--- src/rtl/uart_tx_sched_if.sv ---
// Byte-source and baud-config handshake between the two TX sources and the scheduler.
interface uart_tx_sched_if #(
    parameter int DATA_BITS = 8
);
    logic [1:0]           req;
    logic [DATA_BITS-1:0] data0;
    logic [DATA_BITS-1:0] data1;
    logic [1:0]           gnt;
    logic                 cfg_valid;
    logic [1:0]           cfg_baud;
    logic                 cfg_ack;

    modport master (
        output req, data0, data1, cfg_valid, cfg_baud,
        input  gnt, cfg_ack
    );

    modport slave (
        input  req, data0, data1, cfg_valid, cfg_baud,
        output gnt, cfg_ack
    );
endinterface

--- src/rtl/uart_tx_sched.sv ---
// Round-robin two-source UART transmitter: 8N1 framing on oversampled baud ticks,
// baud_rate select updated only between frames.
module uart_tx_sched #(
    parameter int DATA_BITS  = 8,
    parameter int OVERSAMPLE = 16
) (
    input  logic              clk,
    input  logic              reset,
    input  logic              baud_clk,
    uart_tx_sched_if.slave    bus,
    output logic [1:0]        baud_rate,
    output logic              tx,
    output logic              busy,
    output logic              owner,
    output logic              done
);
    localparam int OS_W = (OVERSAMPLE > 1) ? $clog2(OVERSAMPLE) : 1;
    localparam int BC_W = (DATA_BITS > 1) ? $clog2(DATA_BITS) : 1;

    typedef enum logic [1:0] {IDLE, START, DATA, STOP} state_t;

    state_t               state_q, state_d;
    logic                 baud_q;
    logic [DATA_BITS-1:0] shift_q, shift_d;
    logic [OS_W-1:0]      os_cnt_q, os_cnt_d;
    logic [BC_W-1:0]      bit_cnt_q, bit_cnt_d;
    logic                 rr_q, rr_d;
    logic                 owner_q, owner_d;
    logic [1:0]           gnt_q, gnt_d;
    logic                 cfg_ack_q, cfg_ack_d;
    logic                 done_q, done_d;
    logic [1:0]           baud_rate_q, baud_rate_d;

    logic tick, os_wrap, win;

    always_comb begin
        state_d     = state_q;
        shift_d     = shift_q;
        os_cnt_d    = os_cnt_q;
        bit_cnt_d   = bit_cnt_q;
        rr_d        = rr_q;
        owner_d     = owner_q;
        baud_rate_d = baud_rate_q;
        gnt_d       = 2'b00;
        cfg_ack_d   = 1'b0;
        done_d      = 1'b0;

        tick    = baud_clk & ~baud_q;
        os_wrap = tick && (os_cnt_q == OS_W'(OVERSAMPLE - 1));
        // rr_q only breaks ties; a lone requester always wins
        win     = (bus.req == 2'b11) ? rr_q : bus.req[1];

        if (state_q != IDLE && tick)
            os_cnt_d = os_wrap ? '0 : os_cnt_q + 1'b1;

        case (state_q)
            IDLE: begin
                if (bus.cfg_valid) begin
                    baud_rate_d = bus.cfg_baud;
                    cfg_ack_d   = 1'b1;
                end else if (|bus.req) begin
                    shift_d   = win ? bus.data1 : bus.data0;
                    gnt_d     = win ? 2'b10 : 2'b01;
                    owner_d   = win;
                    rr_d      = ~win;
                    os_cnt_d  = '0;
                    bit_cnt_d = '0;
                    state_d   = START;
                end
            end
            START: begin
                if (os_wrap) state_d = DATA;
            end
            DATA: begin
                if (os_wrap) begin
                    shift_d = shift_q >> 1;
                    if (bit_cnt_q == BC_W'(DATA_BITS - 1)) begin
                        bit_cnt_d = '0;
                        state_d   = STOP;
                    end else begin
                        bit_cnt_d = bit_cnt_q + 1'b1;
                    end
                end
            end
            STOP: begin
                if (os_wrap) begin
                    done_d  = 1'b1;
                    state_d = IDLE;
                end
            end
            default: state_d = IDLE;
        endcase
    end

    always_ff @(posedge clk or negedge reset) begin
        if (!reset) begin
            state_q     <= IDLE;
            baud_q      <= 1'b0;
            shift_q     <= '0;
            os_cnt_q    <= '0;
            bit_cnt_q   <= '0;
            rr_q        <= 1'b0;
            owner_q     <= 1'b0;
            gnt_q       <= 2'b00;
            cfg_ack_q   <= 1'b0;
            done_q      <= 1'b0;
            baud_rate_q <= 2'b10;
        end else begin
            state_q     <= state_d;
            baud_q      <= baud_clk;
            shift_q     <= shift_d;
            os_cnt_q    <= os_cnt_d;
            bit_cnt_q   <= bit_cnt_d;
            rr_q        <= rr_d;
            owner_q     <= owner_d;
            gnt_q       <= gnt_d;
            cfg_ack_q   <= cfg_ack_d;
            done_q      <= done_d;
            baud_rate_q <= baud_rate_d;
        end
    end

    // tx decoded from state so it drops on the grant edge and idles high in reset
    always_comb begin
        tx = 1'b1;
        case (state_q)
            START:   tx = 1'b0;
            DATA:    tx = shift_q[0];
            default: tx = 1'b1;
        endcase
    end

    assign busy        = (state_q != IDLE);
    assign owner       = owner_q;
    assign done        = done_q;
    assign baud_rate   = baud_rate_q;
    assign bus.gnt     = gnt_q;
    assign bus.cfg_ack = cfg_ack_q;
endmodule

--- src/flat_wrapper.sv ---
// flat-port wrapper written by rule: the top's interface ports become plain ports
module uart_tx_sched_flat 
#(
    parameter int DATA_BITS  = 8,
    parameter int OVERSAMPLE = 16
)
  (clk, reset, baud_clk, baud_rate, tx, busy, owner, done, bus_req, bus_data0, bus_data1, bus_cfg_valid, bus_cfg_baud, bus_gnt, bus_cfg_ack);
  uart_tx_sched_if #(.DATA_BITS(DATA_BITS)) bus_i ();
  input  logic clk;
  input  logic reset;
  input  logic baud_clk;
  output logic [1:0] baud_rate;
  output logic tx;
  output logic busy;
  output logic owner;
  output logic done;
  input wire logic [$bits(bus_i.req)-1:0] bus_req;
  input wire logic [$bits(bus_i.data0)-1:0] bus_data0;
  input wire logic [$bits(bus_i.data1)-1:0] bus_data1;
  input wire logic [$bits(bus_i.cfg_valid)-1:0] bus_cfg_valid;
  input wire logic [$bits(bus_i.cfg_baud)-1:0] bus_cfg_baud;
  output wire logic [$bits(bus_i.gnt)-1:0] bus_gnt;
  output wire logic [$bits(bus_i.cfg_ack)-1:0] bus_cfg_ack;
  assign bus_i.req = bus_req;
  assign bus_i.data0 = bus_data0;
  assign bus_i.data1 = bus_data1;
  assign bus_i.cfg_valid = bus_cfg_valid;
  assign bus_i.cfg_baud = bus_cfg_baud;
  assign bus_gnt = bus_i.gnt;
  assign bus_cfg_ack = bus_i.cfg_ack;
  uart_tx_sched #(.DATA_BITS(DATA_BITS), .OVERSAMPLE(OVERSAMPLE)) u_core (.clk(clk), .reset(reset), .baud_clk(baud_clk), .bus(bus_i), .baud_rate(baud_rate), .tx(tx), .busy(busy), .owner(owner), .done(done));
endmodule
--- config.mk ---
export PLATFORM = ihp-sg13g2
export DESIGN_NAME = uart_tx_sched_flat
export DESIGN_NICKNAME = d
export VERILOG_FILES = /design/src/rtl/uart_tx_sched_if.sv /design/src/rtl/uart_tx_sched.sv /design/src/flat_wrapper.sv
export SDC_FILE = /design/constraint.sdc
export NUM_CORES = 1
export LEC_CHECK = 0
export BUFFER_PORTS_ARGS = -buffer_cell sg13g2_buf_2
export CORE_ASPECT_RATIO = 0.8
export CORE_UTILIZATION = 48
export CTS_CLUSTER_SIZE = 8
export DETAILED_ROUTE_END_ITERATION = 10
export GPL_TIMING_DRIVEN = 0
export HOLD_SLACK_MARGIN = 0.02
export PLACE_DENSITY = 0.78
export SKIP_LAST_GASP = 1
export SYNTH_ARGS = -nofsm -noshare
export SYNTH_HDL_FRONTEND = slang
export SYNTH_SLANG_ARGS = --single-unit
--- constraint.sdc ---
create_clock -name clk -period 0.9 [get_ports clk]
set_input_delay 0.045 -clock clk [delete_from_list [all_inputs] [get_ports clk]]
set_output_delay 0.045 -clock clk [all_outputs]
set_load 0.005 [all_outputs]
--- ihp-sg13g2_excerpts/config.mk ---
# Some lines of ihp-sg13g2/config.mk
# The design's config.mk overrides what is set with ?=.
export DONT_USE_CELLS += \
sg13g2_lgcp_1 \
sg13g2_sighold \
sg13g2_slgcp_1 \
sg13g2_dfrbp_2
export IO_PLACER_V ?= Metal2
export IO_PLACER_H ?= Metal3
export MIN_ROUTING_LAYER    ?= Metal2
export MAX_ROUTING_LAYER    ?= Metal5
--- ihp-sg13g2_excerpts/tech.lef ---
# Some lines of ihp-sg13g2/lef/sg13g2_tech.lef
LAYER Metal2
  TYPE ROUTING ;
  DIRECTION VERTICAL ;
  PITCH 0.48 ;
  WIDTH 0.20 ;
END Metal2
LAYER Metal3
  TYPE ROUTING ;
  DIRECTION HORIZONTAL ;
  PITCH 0.42 ;
  WIDTH 0.20 ;
END Metal3
LAYER Metal4
  TYPE ROUTING ;
  DIRECTION VERTICAL ;
  PITCH 0.48 ;
  WIDTH 0.20 ;
END Metal4
LAYER Metal5
  TYPE ROUTING ;
  DIRECTION HORIZONTAL ;
  PITCH 0.42 ;
  WIDTH 0.20 ;
END Metal5
# Some lines of ihp-sg13g2/lef/sg13g2_stdcell.lef
SITE CoreSite
  CLASS CORE ;
  SIZE 0.48 BY 3.78 ;
END CoreSite
--- ihp-sg13g2_excerpts/setRC.tcl ---
# Some lines of ihp-sg13g2/setRC.tcl
# Resistance in kohm and capacitance in pF, per um of wire. Final timing uses extracted values instead.
set_layer_rc -layer Metal2 -resistance 2.53519E-03 -capacitance 1.69121E-04
set_layer_rc -layer Metal3 -resistance 1.54329E-03 -capacitance 1.82832E-04
set_layer_rc -layer Metal4 -resistance 6.31424E-04 -capacitance 1.66454E-04
set_layer_rc -layer Metal5 -resistance 6.84051E-04 -capacitance 8.57431E-05
set_wire_rc -signal -resistance 2.07259E-03 -capacitance 1.73072E-04
set_wire_rc -clock -resistance 2.48603E-03 -capacitance 1.44812E-04
--- ihp-sg13g2_excerpts/cells.lib ---
/* An excerpt, not the whole library; the values are those that the flow read. It holds, for a
   selection of cell families, the type with the most instances after synthesis of run 1. Some cells
   of the worst setup path after synthesis of run 1 are included. Some of that path's arcs have
   their delay table, with only the index points near the path's slews and loads. Of an arc's
   conditions, only those that set its delay on the path are kept. Everything else is left out. */
/* ihp-sg13g2/lib/sg13g2_stdcell_typ_1p20V_25C.lib */
library (sg13g2_stdcell_typ_1p20V_25C) {
  delay_model : table_lookup;
  capacitive_load_unit (1,pf);
  leakage_power_unit : "1pW";
  time_unit : "1ns";
  voltage_unit : "1V";
  nom_temperature : 25;
  nom_voltage : 1.2;
  operating_conditions (sg13g2_stdcell_typ_1p20V_25C) {
    process : 1;
    temperature : 25;
    voltage : 1.2;
  }
  lu_table_template (TIMING_DELAY_7x7ds1) {
    variable_1 : input_net_transition;
    variable_2 : total_output_net_capacitance;
  }
  cell (sg13g2_a21oi_1) {
    area : 9.072;
    cell_leakage_power : 114.477;
    pin (Y) {
      direction : "output";
      function : "!((A1*A2)+B1)";
      max_capacitance : 0.3;
    }
    pin (A1) {
      direction : "input";
      capacitance : 0.00301392;
      rise_capacitance : 0.00298592;
      fall_capacitance : 0.00304192;
    }
    pin (A2) {
      direction : "input";
      capacitance : 0.00304949;
      rise_capacitance : 0.00309582;
      fall_capacitance : 0.00300316;
    }
    pin (B1) {
      direction : "input";
      capacitance : 0.00287829;
      rise_capacitance : 0.0029488;
      fall_capacitance : 0.00280779;
    }
  }
  cell (sg13g2_buf_8) {
    area : 23.5872;
    pin (X) {
      direction : "output";
      function : "A";
      max_capacitance : 2.4;
      timing () {
        related_pin : "A";
        timing_sense : positive_unate;
        timing_type : combinational;
        cell_rise (TIMING_DELAY_7x7ds1) {
          index_1 ("0.0186, 0.0966, 0.174");
          index_2 ("0.001, 0.1872");
          values ( \
            "0.0558704, 0.128711", \
            "0.0936785, 0.167695", \
            "0.118276, 0.194256" \
          );
        }
      }
    }
    pin (A) {
      direction : "input";
      capacitance : 0.00856578;
      rise_capacitance : 0.00870885;
      fall_capacitance : 0.00842272;
    }
  }
  cell (sg13g2_dfrbpq_1) {
    area : 48.9888;
    cell_leakage_power : 510.516;
    pin (Q) {
      direction : "output";
      function : "IQ";
      max_capacitance : 0.3;
      timing () {
        related_pin : "CLK";
        timing_sense : non_unate;
        timing_type : rising_edge;
        cell_rise (TIMING_DELAY_7x7ds1) {
          index_1 ("0.0186, 0.0966");
          index_2 ("0.001, 0.0234");
          values ( \
            "0.156312, 0.221556", \
            "0.193883, 0.259702" \
          );
        }
      }
    }
    pin (CLK) {
      direction : "input";
      capacitance : 0.00276968;
      rise_capacitance : 0.00296935;
      fall_capacitance : 0.00253673;
    }
    pin (D) {
      direction : "input";
      capacitance : 0.00141962;
      rise_capacitance : 0.00140953;
      fall_capacitance : 0.00142972;
    }
    pin (RESET_B) {
      direction : "input";
      capacitance : 0.00508666;
      rise_capacitance : 0.00509659;
      fall_capacitance : 0.00507838;
    }
    ff (IQ,IQN) {
      clear : "RESET_B'";
      clocked_on : "CLK";
      next_state : "D";
    }
  }
  cell (sg13g2_inv_1) {
    area : 5.4432;
    cell_leakage_power : 63.0032;
    pin (Y) {
      direction : "output";
      function : "!(A)";
      max_capacitance : 0.3;
    }
    pin (A) {
      direction : "input";
      capacitance : 0.00286745;
      rise_capacitance : 0.0029192;
      fall_capacitance : 0.00281571;
    }
  }
  cell (sg13g2_mux2_1) {
    area : 18.144;
    pin (X) {
      direction : "output";
      function : "(!S*A0)+(S*A1)";
      max_capacitance : 0.3;
      timing () {
        related_pin : "S";
        timing_sense : negative_unate;
        timing_type : combinational;
        when : "(A0 * !A1)";
        cell_fall (TIMING_DELAY_7x7ds1) {
          index_1 ("0.0186, 0.0966");
          index_2 ("0.001, 0.0234");
          values ( \
            "0.138607, 0.204684", \
            "0.171992, 0.237997" \
          );
        }
      }
    }
    pin (A0) {
      direction : "input";
      capacitance : 0.00278055;
      rise_capacitance : 0.00282301;
      fall_capacitance : 0.00273808;
    }
    pin (A1) {
      direction : "input";
      capacitance : 0.00288461;
      rise_capacitance : 0.0029269;
      fall_capacitance : 0.00284232;
    }
    pin (S) {
      direction : "input";
      capacitance : 0.00505031;
      rise_capacitance : 0.00509659;
      fall_capacitance : 0.00500403;
    }
  }
  cell (sg13g2_nand4_1) {
    area : 10.8864;
    pin (Y) {
      direction : "output";
      function : "!(A*B*C*D)";
      max_capacitance : 0.3;
      timing () {
        related_pin : "B";
        timing_sense : negative_unate;
        timing_type : combinational;
        cell_fall (TIMING_DELAY_7x7ds1) {
          index_1 ("0.0186, 0.0966, 0.174");
          index_2 ("0.001, 0.0234");
          values ( \
            "0.0712232, 0.249198", \
            "0.0971045, 0.281225", \
            "0.115536, 0.311595" \
          );
        }
      }
    }
    pin (A) {
      direction : "input";
      capacitance : 0.00287103;
      rise_capacitance : 0.00290247;
      fall_capacitance : 0.00283958;
    }
    pin (B) {
      direction : "input";
      capacitance : 0.00301034;
      rise_capacitance : 0.00310698;
      fall_capacitance : 0.00291369;
    }
    pin (C) {
      direction : "input";
      capacitance : 0.00302907;
      rise_capacitance : 0.00313842;
      fall_capacitance : 0.00291972;
    }
    pin (D) {
      direction : "input";
      capacitance : 0.00299934;
      rise_capacitance : 0.00312127;
      fall_capacitance : 0.00287742;
    }
  }
  cell (sg13g2_nor2_1) {
    area : 7.2576;
    cell_leakage_power : 82.9235;
    pin (Y) {
      direction : "output";
      function : "!(A+B)";
      max_capacitance : 0.3;
    }
    pin (A) {
      direction : "input";
      capacitance : 0.00304068;
      rise_capacitance : 0.00301218;
      fall_capacitance : 0.00306918;
    }
    pin (B) {
      direction : "input";
      capacitance : 0.00291906;
      rise_capacitance : 0.00299277;
      fall_capacitance : 0.00284534;
    }
  }
  cell (sg13g2_nor3_2) {
    area : 16.3296;
    pin (Y) {
      direction : "output";
      function : "!(A+B+C)";
      max_capacitance : 0.6;
      timing () {
        related_pin : "C";
        timing_sense : negative_unate;
        timing_type : combinational;
        cell_rise (TIMING_DELAY_7x7ds1) {
          index_1 ("0.0186, 0.0966, 0.174");
          index_2 ("0.001, 0.0468");
          values ( \
            "0.0462979, 0.253526", \
            "0.0695274, 0.282839", \
            "0.0837911, 0.313448" \
          );
        }
      }
    }
    pin (A) {
      direction : "input";
      capacitance : 0.00575969;
      rise_capacitance : 0.00569391;
      fall_capacitance : 0.00582547;
    }
    pin (B) {
      direction : "input";
      capacitance : 0.0057518;
      rise_capacitance : 0.00575015;
      fall_capacitance : 0.00575344;
    }
    pin (C) {
      direction : "input";
      capacitance : 0.00557185;
      rise_capacitance : 0.00574315;
      fall_capacitance : 0.00540054;
    }
  }
  cell (sg13g2_or2_1) {
    area : 9.072;
    pin (X) {
      direction : "output";
      function : "(A+B)";
      max_capacitance : 0.3;
      timing () {
        related_pin : "B";
        timing_sense : positive_unate;
        timing_type : combinational;
        cell_rise (TIMING_DELAY_7x7ds1) {
          index_1 ("0.0186, 0.0966, 0.174");
          index_2 ("0.001, 0.0234");
          values ( \
            "0.0521907, 0.117816", \
            "0.0863646, 0.152687", \
            "0.107793, 0.174958" \
          );
        }
      }
    }
    pin (A) {
      direction : "input";
      capacitance : 0.00246875;
      rise_capacitance : 0.0024593;
      fall_capacitance : 0.00247819;
    }
    pin (B) {
      direction : "input";
      capacitance : 0.00229712;
      rise_capacitance : 0.00234896;
      fall_capacitance : 0.00224527;
    }
  }
}
Word level (Yosys, flattened, before mapping):

Cells that the tools add are included.
W data, S select, Z words.

* flip-flop bits (word level): 26
* input port bits: 24
* word-level logic and storage cells: 71

* $add $sub $neg: 2
* equal/unequal tests: 12
* mux-type cells: 32
* bitwise operators: 4
* reduce and logical (&&, ||, !) cells: 10

Operators with widths (count)
* $mux W8: 4
* $mux W2: 10
* $mux W4: 5
* $pmux W8 S2: 1
* $mux W3: 4
* $ne A2 B1 Y1 const B: 5
* $pmux W2 S4: 1
* $eq A2 B2 Y1 const B: 3
* $pmux W3 S2: 1
* $reduce_and A6 Y1: 1
* $mux W1: 5
* $add A4 B1 Y4 const B: 1
* $eq A4 B4 Y1 const B: 1
* $reduce_and A4 Y1: 1
* $reduce_bool A2 Y1: 2
* $add A3 B1 Y3 const B: 1
* $eq A3 B3 Y1 const B: 1
* $not A1 Y1: 3
* $reduce_and A3 Y1: 1
* $eq A2 B1 Y1 const B: 1
* $logic_and A1 B1 Y1: 2
* $logic_not A2 Y1: 1
* $ne A2 B2 Y1 const B: 1
* $pmux W1 S2: 1
* other kinds (3): 3

Depth between registers and ports, before layout:

Gate-level depths: netlist of run 1.

* word-level depth: 8
* mapped depth: 6
* mapped depth without buffers: 5

Worst setup path before layout of run 1:

No wires, ideal clock.

* path type: register -> register
* from: register u_core.os_cnt_q[0]
* to: register u_core.shift_q[0]
* setup time: 0.122 ns
* data arrival time: 0.859 ns
* required time: 0.778 ns
* path slack: -0.081 ns
* cell stages (with the launch flop): 6
* clock period less this slack: 0.981 ns
* cell sequence: dfrbpq_1 -> nand4_1 -> nor3_2 -> or2_1 -> buf_8 -> mux2_1

* longest elaborated chain between the ends: 4

RTL lines
* start: declaration: line uart_tx_sched.sv:25 `logic [OS_W-1:0] os_cnt_q, os_cnt_d;`
* start signal: assignment: line uart_tx_sched.sv:112 `os_cnt_q <= os_cnt_d;`
* $eq A4 B4 Y1: line uart_tx_sched.sv:49 `os_wrap = tick && (os_cnt_q == OS_W'(OVERSAMPLE - 1));`
* $logic_and A1 B1 Y1: line uart_tx_sched.sv:49
* $ne A2 B1 Y1 (no source line)
* $reduce_and A4 Y1 (no source line)
* end signal: assignment: line uart_tx_sched.sv:111 `shift_q <= shift_d;`
* end: declaration: line uart_tx_sched.sv:24 `logic [DATA_BITS-1:0] shift_q, shift_d;`

No other way between the ends.
A chain may end at the register's enable or synchronous reset.

Worst setup path after layout of run 1:

* from: register u_core.os_cnt_q[2]
* to: register u_core.shift_q[3]

Same word-level chain as after synthesis.

Use of the excerpt's cells after synthesis of run 1:

Cells by type
* dfrbpq_1: count 26, area of all instances 1273.7 um^2
* a21oi_1: count 14, area of all instances 127.0 um^2
* nor2_1: count 13, area of all instances 94.3 um^2
* inv_1: count 13, area of all instances 70.8 um^2
* mux2_1: count 8, area of all instances 145.2 um^2
* buf_8: count 2, area of all instances 47.2 um^2
* nor3_2: count 2, area of all instances 32.7 um^2
* nand4_1: count 2, area of all instances 21.8 um^2
* or2_1: count 1, area of all instances 9.1 um^2
* other types (16): count 57, area of all instances 596.6 um^2
* all cells: count 138, area of all instances 2418.3 um^2

Cell delays on the worst setup path before layout of run 1:

No wires, ideal clock.

* path type: register -> register
* clock arrival at the launching flip-flop: 0.0000 ns

Arc by arc
* dfrbpq_1: pins CLK->Q, edge in and out rise->rise, input slew 0.0000 ns, fanout 4, output load 0.0143 pF, cell delay 0.1859 ns
* nand4_1: pins B->Y, edge in and out rise->fall, input slew 0.0681 ns, fanout 3, output load 0.0112 pF, cell delay 0.1709 ns
* nor3_2: pins C->Y, edge in and out fall->rise, input slew 0.1608 ns, fanout 5, output load 0.0142 pF, cell delay 0.1468 ns
* or2_1: pins B->X, edge in and out rise->rise, input slew 0.1417 ns, fanout 1, output load 0.0087 pF, cell delay 0.1218 ns
* buf_8: pins A->X, edge in and out rise->rise, input slew 0.0490 ns, fanout 9, output load 0.0422 pF, cell delay 0.0868 ns
* mux2_1: pins S->X, edge in and out rise->fall, input slew 0.0355 ns, fanout 1, output load 0.0014 pF, cell delay 0.1471 ns

* data arrival time: 0.8594 ns
* required time: 0.7781 ns
* path slack: -0.0813 ns

==> results.yml, run 1 <==
routing:
  drtIter0Drc: 108
  via_count: 1267
  vias_per_cell: 6.00
  postRouteAntennaNets: 0
  post-route-drc-count: 0
  avgRoutedWirePerCell_um: 23.8
  wl_um: 5030
  firstDrtPassIters: 4
setup_path:
  critPathMaxFanout: 8
  critical-path-top-delay-family: "simple AND/OR/NAND/NOR gates"
  crit_path_start_kind: "register"
  worstSetupPathType: "register to register"
  cp.arrival_ns: 1.12
  cp.required_ns: 0.98
  crit_buf_inv: 1
  r2r-start: "u_core.os_cnt_q[2]$_DFF_PN0_"
  end_kind: "register"
  slowest_delay_ns: 0.20
  cpMaxStageDelayCell: "dfrbpq_2"
  r2r_cells: 5
  worstPathCellList: "nand4_1, nor3_2, or2_1, buf_16, mux2_1"
  worstReg2RegEnd: "u_core.shift_q[3]$_DFFE_PN0P_"
  r2r_setup_slack_ns: -0.14
run:
  drv_cap: 0
synthesis:
  synth.distinct_cells: 25
  ys_ff_latch: 26
  syn_nets: 162
  yosysTopAreaCellShare_pct: 52.7
  synthesis.area_um2: 2420
  seq_area_frac_synth_pct: 52.7
  synth.area.top_cells: "dfrbpq_1 53%, mux2_1 6.0%, a21oi_1 5.3%, a22oi_1 4.0%, nor2_1 3.9%"
  ys.flop_type: "dfrbpq_1"
  synth.avg_cell_area_um2: 17.5
  syn_inst: 138
  synth_top_area_cell: "dfrbpq_1"
  yosysWarnings: 1
timing:
  setup_ws_ns: -0.139
  worstMarginPinSlew_ns: 0.250
  timing.hold.ws_ns: 0.0424
  drv_fanout: 0
  fmax_mhz: 963
  rsz0062_at_grt: "yes"
  skew_ns: 0.00397
  finalSetupViolations: 24
  fin_crit_ns: 1.04
  period_share_pct: 115
  slew_headroom_pct: 90.0
  hold_violations: 0
  slew_viol_final: 0
finish:
  antenna_cells: 0
  final_nets: 234
  final_core_util_pct: 67.1
  synthToLayoutAreaGrowth_pct: 32.0
  drive_gt1_share_pct: 31.8
cts:
  insertion_delay_ns: 0.20
  clock-root-buffer: "buf_4"
  clock_sinks: 26
  path_clk_slew_ns: 0.05
  clock_path_buffers: 2
  h-tree-depth: 2
  cts_made_buffers: 5
  cts_tree: "done"
global_route:
  grt_pass1_vias: 1289
  grt_pass1_wl_um: 7880
  grt_overflow: 0
  globalRouteTotalUtil_pct: 6.29
  antenna_found_initial: 0
  grt_max_degree: 9
placement:
  hpwlAfterDp_um: 3560
  place_congestion: 0.451
  portBuffers: 32
floorplan:
  dieArea_um2: 11300
  core_area_um2: 4760
  start_util_pct: 50.8
  num_rows: 16
  boundaryPins: 33
  dieHeight_um: 98.5
  die_x_um: 114
  tap_cells: 0
power_and_ir_drop:
  irDropWorstVdd_mv: 7.55
  p_leak_uw: 0.126
  total_power_uw: 3920
  powerDensity_nw_per_um2: 1230
run_status:
  violations: "setup timing"
  status: "finished, violations left"
worst_hold_path:
  holdPathEnd: "u_core.baud_rate[0]$_DFFE_PN0P_"
  min_from: "bus_cfg_baud[0]"
  hold_path_depth: 2
  hold_path_class: "input port to register"
[worst register-to-register path: cells and delay by family (launching register included)]
| kind | cells | stage delay, ns |
|---|---|---|
| simple gates | 3 | 0.46 |
| flops | 1 | 0.20 |
| buf+inv | 1 | 0.11 |
| mux | 1 | 0.16 |
[sequential cells by signal, summed over array words and instances, names as in the netlist]
signal / count
u_core.bus.gnt: 2
u_core.bus.cfg_ack: 1
u_core.done: 1
u_core.shift_q: 8
u_core.os_cnt_q: 4
u_core.state_q: 2
u_core.bit_cnt_q: 3
u_core.baud_rate: 2
u_core.owner: 1
u_core.rr_q: 1
u_core.baud_q: 1
[metal layers]
metal,wire [um],vias to the layer above,track usage [%]
Metal5,0,-,0
Metal4,225,0,0.213
Metal3,2110,41,9.46
Metal2,2700,589,16.3
Metal1,-,637,-
[cells in the mapped netlist, types with 2 or more instances]
| master | number |
|---|---|
| nand2_1 | 2 |
| a21o_1 | 2 |
| nor3_2 | 2 |
| o21ai_1 | 9 |
| nand4_1 | 2 |
| nand3_1 | 4 |
| buf_2 | 2 |
| xnor2_1 | 2 |
| dfrbpq_1 | 26 |
| xor2_1 | 3 |
| nor2_1 | 13 |
| nor2b_1 | 5 |
| inv_1 | 13 |
| buf_8 | 2 |
| a21oi_1 | 14 |
| a22oi_1 | 9 |
| nor3_1 | 2 |
| nand2b_1 | 3 |
| mux2_1 | 8 |
| and2_1 | 10 |
[timing repair]
item                                    4_1_cts  5_1_grt
hold buffers                                  3        0
endpoints found under the setup margin       25       25
resized for setup                            18       11
hold endpoints to repair                      3        0
setup buffers                                14        8
pin swaps                                     5       10
[metrics by stage]
step	cell area [um2]	cells	setup TNS, ns	setup WS (ns)
final	3190	211	-2.25	-0.139
after global routing	3190	211	-3.69	-0.208
after CTS	3090	204	-1.91	-0.141
after detailed placement	2790	181	-6.40	-0.583
after global placement	2710	170	-1.65	-0.191
after floorplan	2420	138	-0.514	-0.0734
[cell families after synthesis]
logic type,share of synthesized area [%]
AO/OA/AOI/OAI,13.7
XOR/XNOR,3.00
buffers and inverters,5.63
flip-flops,52.7
multiplexers,6.83
AND/OR/NAND/NOR,18.2
[cell usage in the layout (no fill, tap or decap), types with 2 or more instances in the layout]
cell type | netlist | final
inv_1 | 13 | 14
a21oi_1 | 14 | 13
nor2b_2 | 1 | 2
o21ai_1 | 9 | 9
mux2_1 | 8 | 8
nor2_1 | 13 | 9
dlygate4sd3_1 | 0 | 3
nand2_1 | 2 | 2
nand3_1 | 4 | 4
and2_1 | 10 | 9
buf_1 | 0 | 26
buf_2 | 2 | 37
dfrbpq_1 | 26 | 20
nor2_2 | 0 | 4
nand4_1 | 2 | 2
nor3_2 | 2 | 3
xor2_1 | 3 | 3
xnor2_1 | 2 | 2
buf_8 | 2 | 2
dfrbpq_2 | 0 | 6
buf_4 | 0 | 5
a21o_1 | 2 | 2
a22oi_1 | 9 | 9
nand2b_1 | 3 | 3
buf_16 | 0 | 2
nor2b_1 | 5 | 4
[report_power, final]
group          internal [uW]  total (uW)  switching, uW
combinational            670        1150            479
clock                    225         478            253
sequential              2130        2290            166
total                   3020        3920            898
[how the worst max path moves through the flow]
| stage | startpoint | end | slack, ns | depth (start not counted) |
|---|---|---|---|---|
| CTS | u_core.state_q[0]$_DFFE_PN0P_ | u_core.shift_q[3]$_DFFE_PN0P_ | -0.14 | 6 |
| finish | u_core.os_cnt_q[2]$_DFF_PN0_ | u_core.shift_q[3]$_DFFE_PN0P_ | -0.14 | 5 |
| global placement | u_core.os_cnt_q[0]$_DFF_PN0_ | u_core.shift_q[6]$_DFFE_PN0P_ | -0.19 | 5 |
| floorplan | u_core.state_q[0]$_DFFE_PN0P_ | u_core.shift_q[0]$_DFFE_PN0P_ | -0.07 | 6 |
| global route | u_core.state_q[0]$_DFFE_PN0P_ | u_core.owner$_DFFE_PN0P_ | -0.21 | 7 |
| detailed placement | u_core.state_q[0]$_DFFE_PN0P_ | u_core.shift_q[3]$_DFFE_PN0P_ | -0.58 | 8 |
[cell type report]
type | instances | area, um2
Fill cell | 208 | 1570
Sequential cell | 26 | 1280
Multi-Input combinational cell | 95 | 1040
Timing Repair Buffer | 67 | 686
Clock buffer | 6 | 79.8
Inverter | 13 | 72.6
Buffer | 2 | 18.1
Clock inverter | 2 | 10.9
Note: power is estimated with default switching activity, not from simulation.
==> inputs of run 2 (changes only) <==
- CORE_ASPECT_RATIO: 0.8 -> unset
- CORE_UTILIZATION: 48 -> 58
- PLACE_DENSITY: 0.78 -> 0.88
- SETUP_SLACK_MARGIN: unset -> 0.5
- clock period: 0.9 -> 1.3 ns (I/O delays scaled with it)
==> run 2 against run 1 <==
  * The flow now finishes without violations
  * Register-to-register slack better by 0.32 ns
  * Sequential share of layout area down 0.61 points
  * Critical endpoint is now u_core.shift_q[4]$_DFFE_PN0P_
  * Final area up 1.5%
  * Non-clock buffer count up 3
  * First-iteration DRC count up 58%
==> results.yml, run 2 (same netlist as run 1, synthesis figures left out) <==
timing:
  finalSetupViolations: 0
  fmax_mhz: 897
  skew_ns: 0.0120
  slew_viol_final: 0
  drv_fanout: 0
  fin_setup_tns_ns: 0
  slew_headroom_pct: 90.4
  fin_crit_ns: 1.12
  setup_ws_ns: 0.185
  hold_violations: 0
  period_share_pct: 85.8
  worstMarginPinSlew_ns: 0.240
  rsz0062_at_grt: "yes"
cts:
  clock_path_buffers: 2
  path_clk_slew_ns: 0.09
  insertion_delay_ns: 0.21
  cts_made_buffers: 5
  h-tree-depth: 2
  clock_sinks: 26
  cts_tree: "done"
  clock-root-buffer: "buf_2"
finish:
  antenna_cells: 0
  final_nets: 237
  final_core_util_pct: 84.0
  regMostFlops: "u_core.shift_q"
  drive_gt1_share_pct: 34.7
  largestRegisters: "u_core.shift_q (8), u_core.os_cnt_q (4), u_core.bit_cnt_q (3)"
  num-fill-cells: 129
  largest_register_ff_count: 8
  design_area_um2: 3240
  finalNonFillerCells: 213
  synthToLayoutAreaGrowth_pct: 34.1
  final_common_cell: "buf_2"
  final_cell_mix: "46 x buf_2, 21 x buf_1, 20 x dfrbpq_1, 14 x inv_1, 13 x a21oi_1"
routing:
  post-route-drc-count: 0
  via_count: 1403
  avgRoutedWirePerCell_um: 28.4
  drtIter0Drc: 171
  postRouteAntennaNets: 0
  firstDrtPassIters: 4
  vias_per_cell: 6.59
  wl_um: 6040
placement:
  place_area_um2: 2800
  portBuffers: 32
  hpwlAfterDp_um: 3790
  place_ws_ns: -0.166
  dp.cells: 182
  place_congestion: 0.497
global_route:
  globalRouteTotalUtil_pct: 8.27
  grt_max_degree: 9
  grt_overflow: 0
  grt_pass1_wl_um: 8780
  grt_pass1_vias: 1308
  antenna_found_initial: 0
floorplan:
  die_x_um: 99.6
  num_rows: 16
  dieArea_um2: 9920
  dieHeight_um: 99.6
  boundaryPins: 33
  tap_cells: 0
  core_area_um2: 3860
  start_util_pct: 62.6
setup_path:
  cp.arrival_ns: 1.22
  crit_path_start_kind: "register"
  end_kind: "register"
  worstSetupPathType: "register to register"
  critPathMaxFanout: 4
  cp.required_ns: 1.40
run_status:
  status: "finished, final reports clean"
worst_hold_path:
  hold_path_class: "input port to register"
run:
  drv_cap: 0
power_and_ir_drop:
  irDropWorstVdd_mv: 6.64
  powerDensity_nw_per_um2: 827
  p_leak_uw: 0.0672
==> run 2: per-stage QoR <==
stage	hold slack [ns]	total power (uW)
floorplan	0.0972	1970
global placement	0.168	2140
detailed placement	0.169	2200
CTS	0.0487	2580
global route	0.0394	2800
finish	0.0567	2680
==> run 2: power by group <==
part,internal [uW],switching (uW)
sequential,1460,108
clock,82.4,171
combinational,468,390
total,2010,669
==> run 2: per-layer routing <==
layer	vias up	routed length, um	global-route usage, %
Metal4	3	694	0.404
Metal3	108	2350	11.4
Metal2	644	2970	22.7
Metal5	-	27	0
Metal1	648	-	-
==> run 2: timing repair <==
| action | 4_1_cts | 5_1_grt |
|---|---|---|
| setup buffers | 15 | 6 |
| hold endpoints to repair | 3 | 0 |
| hold buffers | 3 | 0 |
| resized for setup | 22 | 11 |
| pin swaps | 11 | 6 |
| setup endpoints to repair | 26 | 27 |
==> run 2: layout make-up <==
class | instances | area, um2 | area share, %
Sequential cell | 26 | 1280 | 39.6
Multi-Input combinational cell | 95 | 1050 | 32.3
Timing Repair Buffer | 68 | 717 | 22.1
Inverter | 13 | 72.6 | 2.24
Buffer | 4 | 65.3 | 2.01
Clock buffer | 5 | 45.4 | 1.40
Clock inverter | 2 | 10.9 | 0.336
==> run 2: final timing paths <==
path / slack, ns / from / end / cells after the start
hold / removal: 0.06 / bus_cfg_baud[0] / u_core.baud_rate[0]$_DFFE_PN0P_ / 2
max in group asynchronous: 0.86 / reset / u_core.os_cnt_q[0]$_DFF_PN0_ / 3
setup reg to reg: 0.18 / u_core.state_q[0]$_DFFE_PN0P_ / u_core.shift_q[4]$_DFFE_PN0P_ / 8
hold reg to reg: 0.32 / u_core.owner$_DFFE_PN0P_ / u_core.owner$_DFFE_PN0P_ / 1
min in group asynchronous: 0.29 / reset / u_core.shift_q[7]$_DFFE_PN0P_ / 3
setup / recovery: 0.18 / u_core.state_q[0]$_DFFE_PN0P_ / u_core.shift_q[4]$_DFFE_PN0P_ / 8
==> run 2: critical path: stages, from the launching register on <==
cell      delay (ns)
dfrbpq_2        0.21
buf_8           0.08
buf_16          0.07
nor3_2          0.10
nor2b_2         0.14
or2_1           0.10
buf_8           0.09
buf_2           0.08
mux2_1          0.16
==> inputs of run 3 (changes only) <==
- CORE_MARGIN: unset -> 20
==> run 3 against run 2 <==
  * Die area rose by 10%
  * Clock skew fell by 0.0066 ns
  * Sequential power barely moved
  * Sequential share of layout area fell by 0.65 points
  * Register-to-register slack got worse by 0.06 ns
  * Sequential cell count did not move
==> results.yml, run 3 (same netlist as run 1, synthesis figures left out) <==
run_status:
  status: "finished, final reports clean"
timing:
  skew_ns: 0.00548
  fin_crit_ns: 1.17
  period_share_pct: 90.2
  timing.hold.ws_ns: 0.0612
  fmax_mhz: 853
  rsz0062_at_grt: "yes"
  worstMarginPinSlew_ns: 0.248
  slew_viol_final: 0
  hold_violations: 0
  finalSetupViolations: 0
  drv_fanout: 0
  slew_headroom_pct: 90.1
power_and_ir_drop:
  powerDensity_nw_per_um2: 855
  irDropWorstVdd_mv: 9.09
  total_power_uw: 2820
  p_leak_uw: 0.0709
setup_path:
  worstPathCellList: "buf_8, buf_16, nor3_2, nor2b_2, or2_1, buf_8, buf_16, mux2_1"
  worstSetupStartpoint: "u_core.state_q[0]$_DFFE_PN0P_"
  worstSetupPathType: "register to register"
  slowest_delay_ns: 0.20
  end_kind: "register"
  critical-path-top-delay-family: "simple AND/OR/NAND/NOR gates"
  crit_buf_inv: 4
  cpMaxStageDelayCell: "dfrbpq_1"
  critPathMaxFanout: 8
  cp.arrival_ns: 1.27
  cp.required_ns: 1.40
  crit_path_start_kind: "register"
  r2r-start: "u_core.state_q[0]$_DFFE_PN0P_"
global_route:
  grt_pass1_wl_um: 8880
  globalRouteTotalUtil_pct: 7.63
  grt_overflow: 0
  antenna_found_initial: 0
  grt_max_degree: 9
  grt_pass1_vias: 1278
placement:
  place_congestion: 0.544
  hpwlAfterDp_um: 3910
  portBuffers: 32
  place_area_um2: 2790
worst_hold_path:
  min_from: "bus_cfg_baud[0]"
  hold_path_class: "input port to register"
floorplan:
  tap_cells: 0
  die_x_um: 105
  boundaryPins: 33
  num_rows: 16
  dieHeight_um: 105
  dieArea_um2: 10900
  core_area_um2: 3890
  start_util_pct: 62.2
cts:
  insertion_delay_ns: 0.21
  cts_tree: "done"
  clock-root-buffer: "buf_2"
  h-tree-depth: 2
  path_clk_slew_ns: 0.08
  clock_path_buffers: 2
  clock_sinks: 26
  cts_made_buffers: 5
routing:
  postRouteAntennaNets: 0
  avgRoutedWirePerCell_um: 31.1
  firstDrtPassIters: 4
  metal2_length_um: 3260
  wl_um: 6690
  via_count: 1468
  wl_metal3_um: 2540
  routed-wl-metal4_um: 887
  drtIter0Drc: 162
  post-route-drc-count: 0
  vias_per_cell: 6.83
finish:
  final_nets: 239
  design_area_um2: 3290
  final_common_cell: "buf_2"
  final_cell_mix: "45 x buf_2, 23 x buf_1, 21 x dfrbpq_1, 14 x inv_1, 12 x a21oi_1"
  synthToLayoutAreaGrowth_pct: 36.1
  final_core_util_pct: 84.6
  drive_gt1_share_pct: 35.3
  regMostFlops: "u_core.shift_q"
  largest_register_ff_count: 8
  antenna_cells: 0
  largestRegisters: "u_core.shift_q (8), u_core.os_cnt_q (4), u_core.bit_cnt_q (3)"
run:
  drv_cap: 0
==> run 3: changes by cell type in the layout (fill, tap and decap cells not counted), moves of 2 or more <==
| cell | previous run | this run |
|---|---|---|
| nor2_1 | 10 | 7 |
| nor2_2 | 3 | 6 |
| buf_1 | 21 | 23 |
| nor3_1 | 0 | 2 |
| nor3_2 | 4 | 2 |
==> run 3: report_power, final <==
| group | internal, uW | switching (uW) | total, uW |
|---|---|---|---|
| clock network | 82.2 | 167 | 249 |
| registers | 1460 | 130 | 1590 |
| logic | 544 | 429 | 973 |
==> run 3: through the flow <==
stage	cells	setup WS, ns	setup TNS, ns
after detailed placement	181	-0.208	-1.38
after global placement	170	0.211	0
after CTS	208	0.179	0
after floorplan	138	0.327	0
final	215	0.127	0
after global routing	215	0.0761	0
==> run 3: cell type report <==
cell class	count	area, um2
inverters	13	76.2
fillers	122	599
clock inverters	2	10.9
plain buffers	4	65.3
multi-input cells	95	1050
clock buffers	5	45.4
flip-flops and latches	26	1280
repair buffers	70	758
==> run 3: routing by layer <==
metal,vias to the layer above,global-route usage [%],part of all wire (%)
Metal5,-,0,0
Metal4,0,0.909,13
Metal3,129,10.1,38
Metal2,693,21.2,49
Metal1,646,-,-
==> run 3: worst reg2reg max path: stages (launching register included) <==
cell and delay (ns):
dfrbpq_1 0.20, buf_8 0.08, buf_16 0.07, nor3_2 0.08
nor2b_2 0.16, or2_1 0.13, buf_8 0.09, buf_16 0.07
mux2_1 0.16
==> run 3: worst paths after layout <==
check,end,slack [ns],cells past startpoint
setup / recovery,u_core.shift_q[6]$_DFFE_PN0P_,0.13,8
hold / removal,u_core.baud_rate[0]$_DFFE_PN0P_,0.06,2
setup reg to reg,u_core.shift_q[6]$_DFFE_PN0P_,0.13,8
hold reg to reg,u_core.bit_cnt_q[2]$_DFFE_PN0P_,0.32,2
max in group asynchronous,u_core.baud_rate[0]$_DFFE_PN0P_,0.52,4
min in group asynchronous,u_core.shift_q[4]$_DFFE_PN0P_,0.17,2
==> run 3: timing repair <==
action,4_1_cts,5_1_grt
hold buffers,3,0
pin swaps,12,2
gates resized for setup,27,8
endpoints found under the hold margin,3,0
setup buffers,17,7
endpoints found under the setup margin,26,27
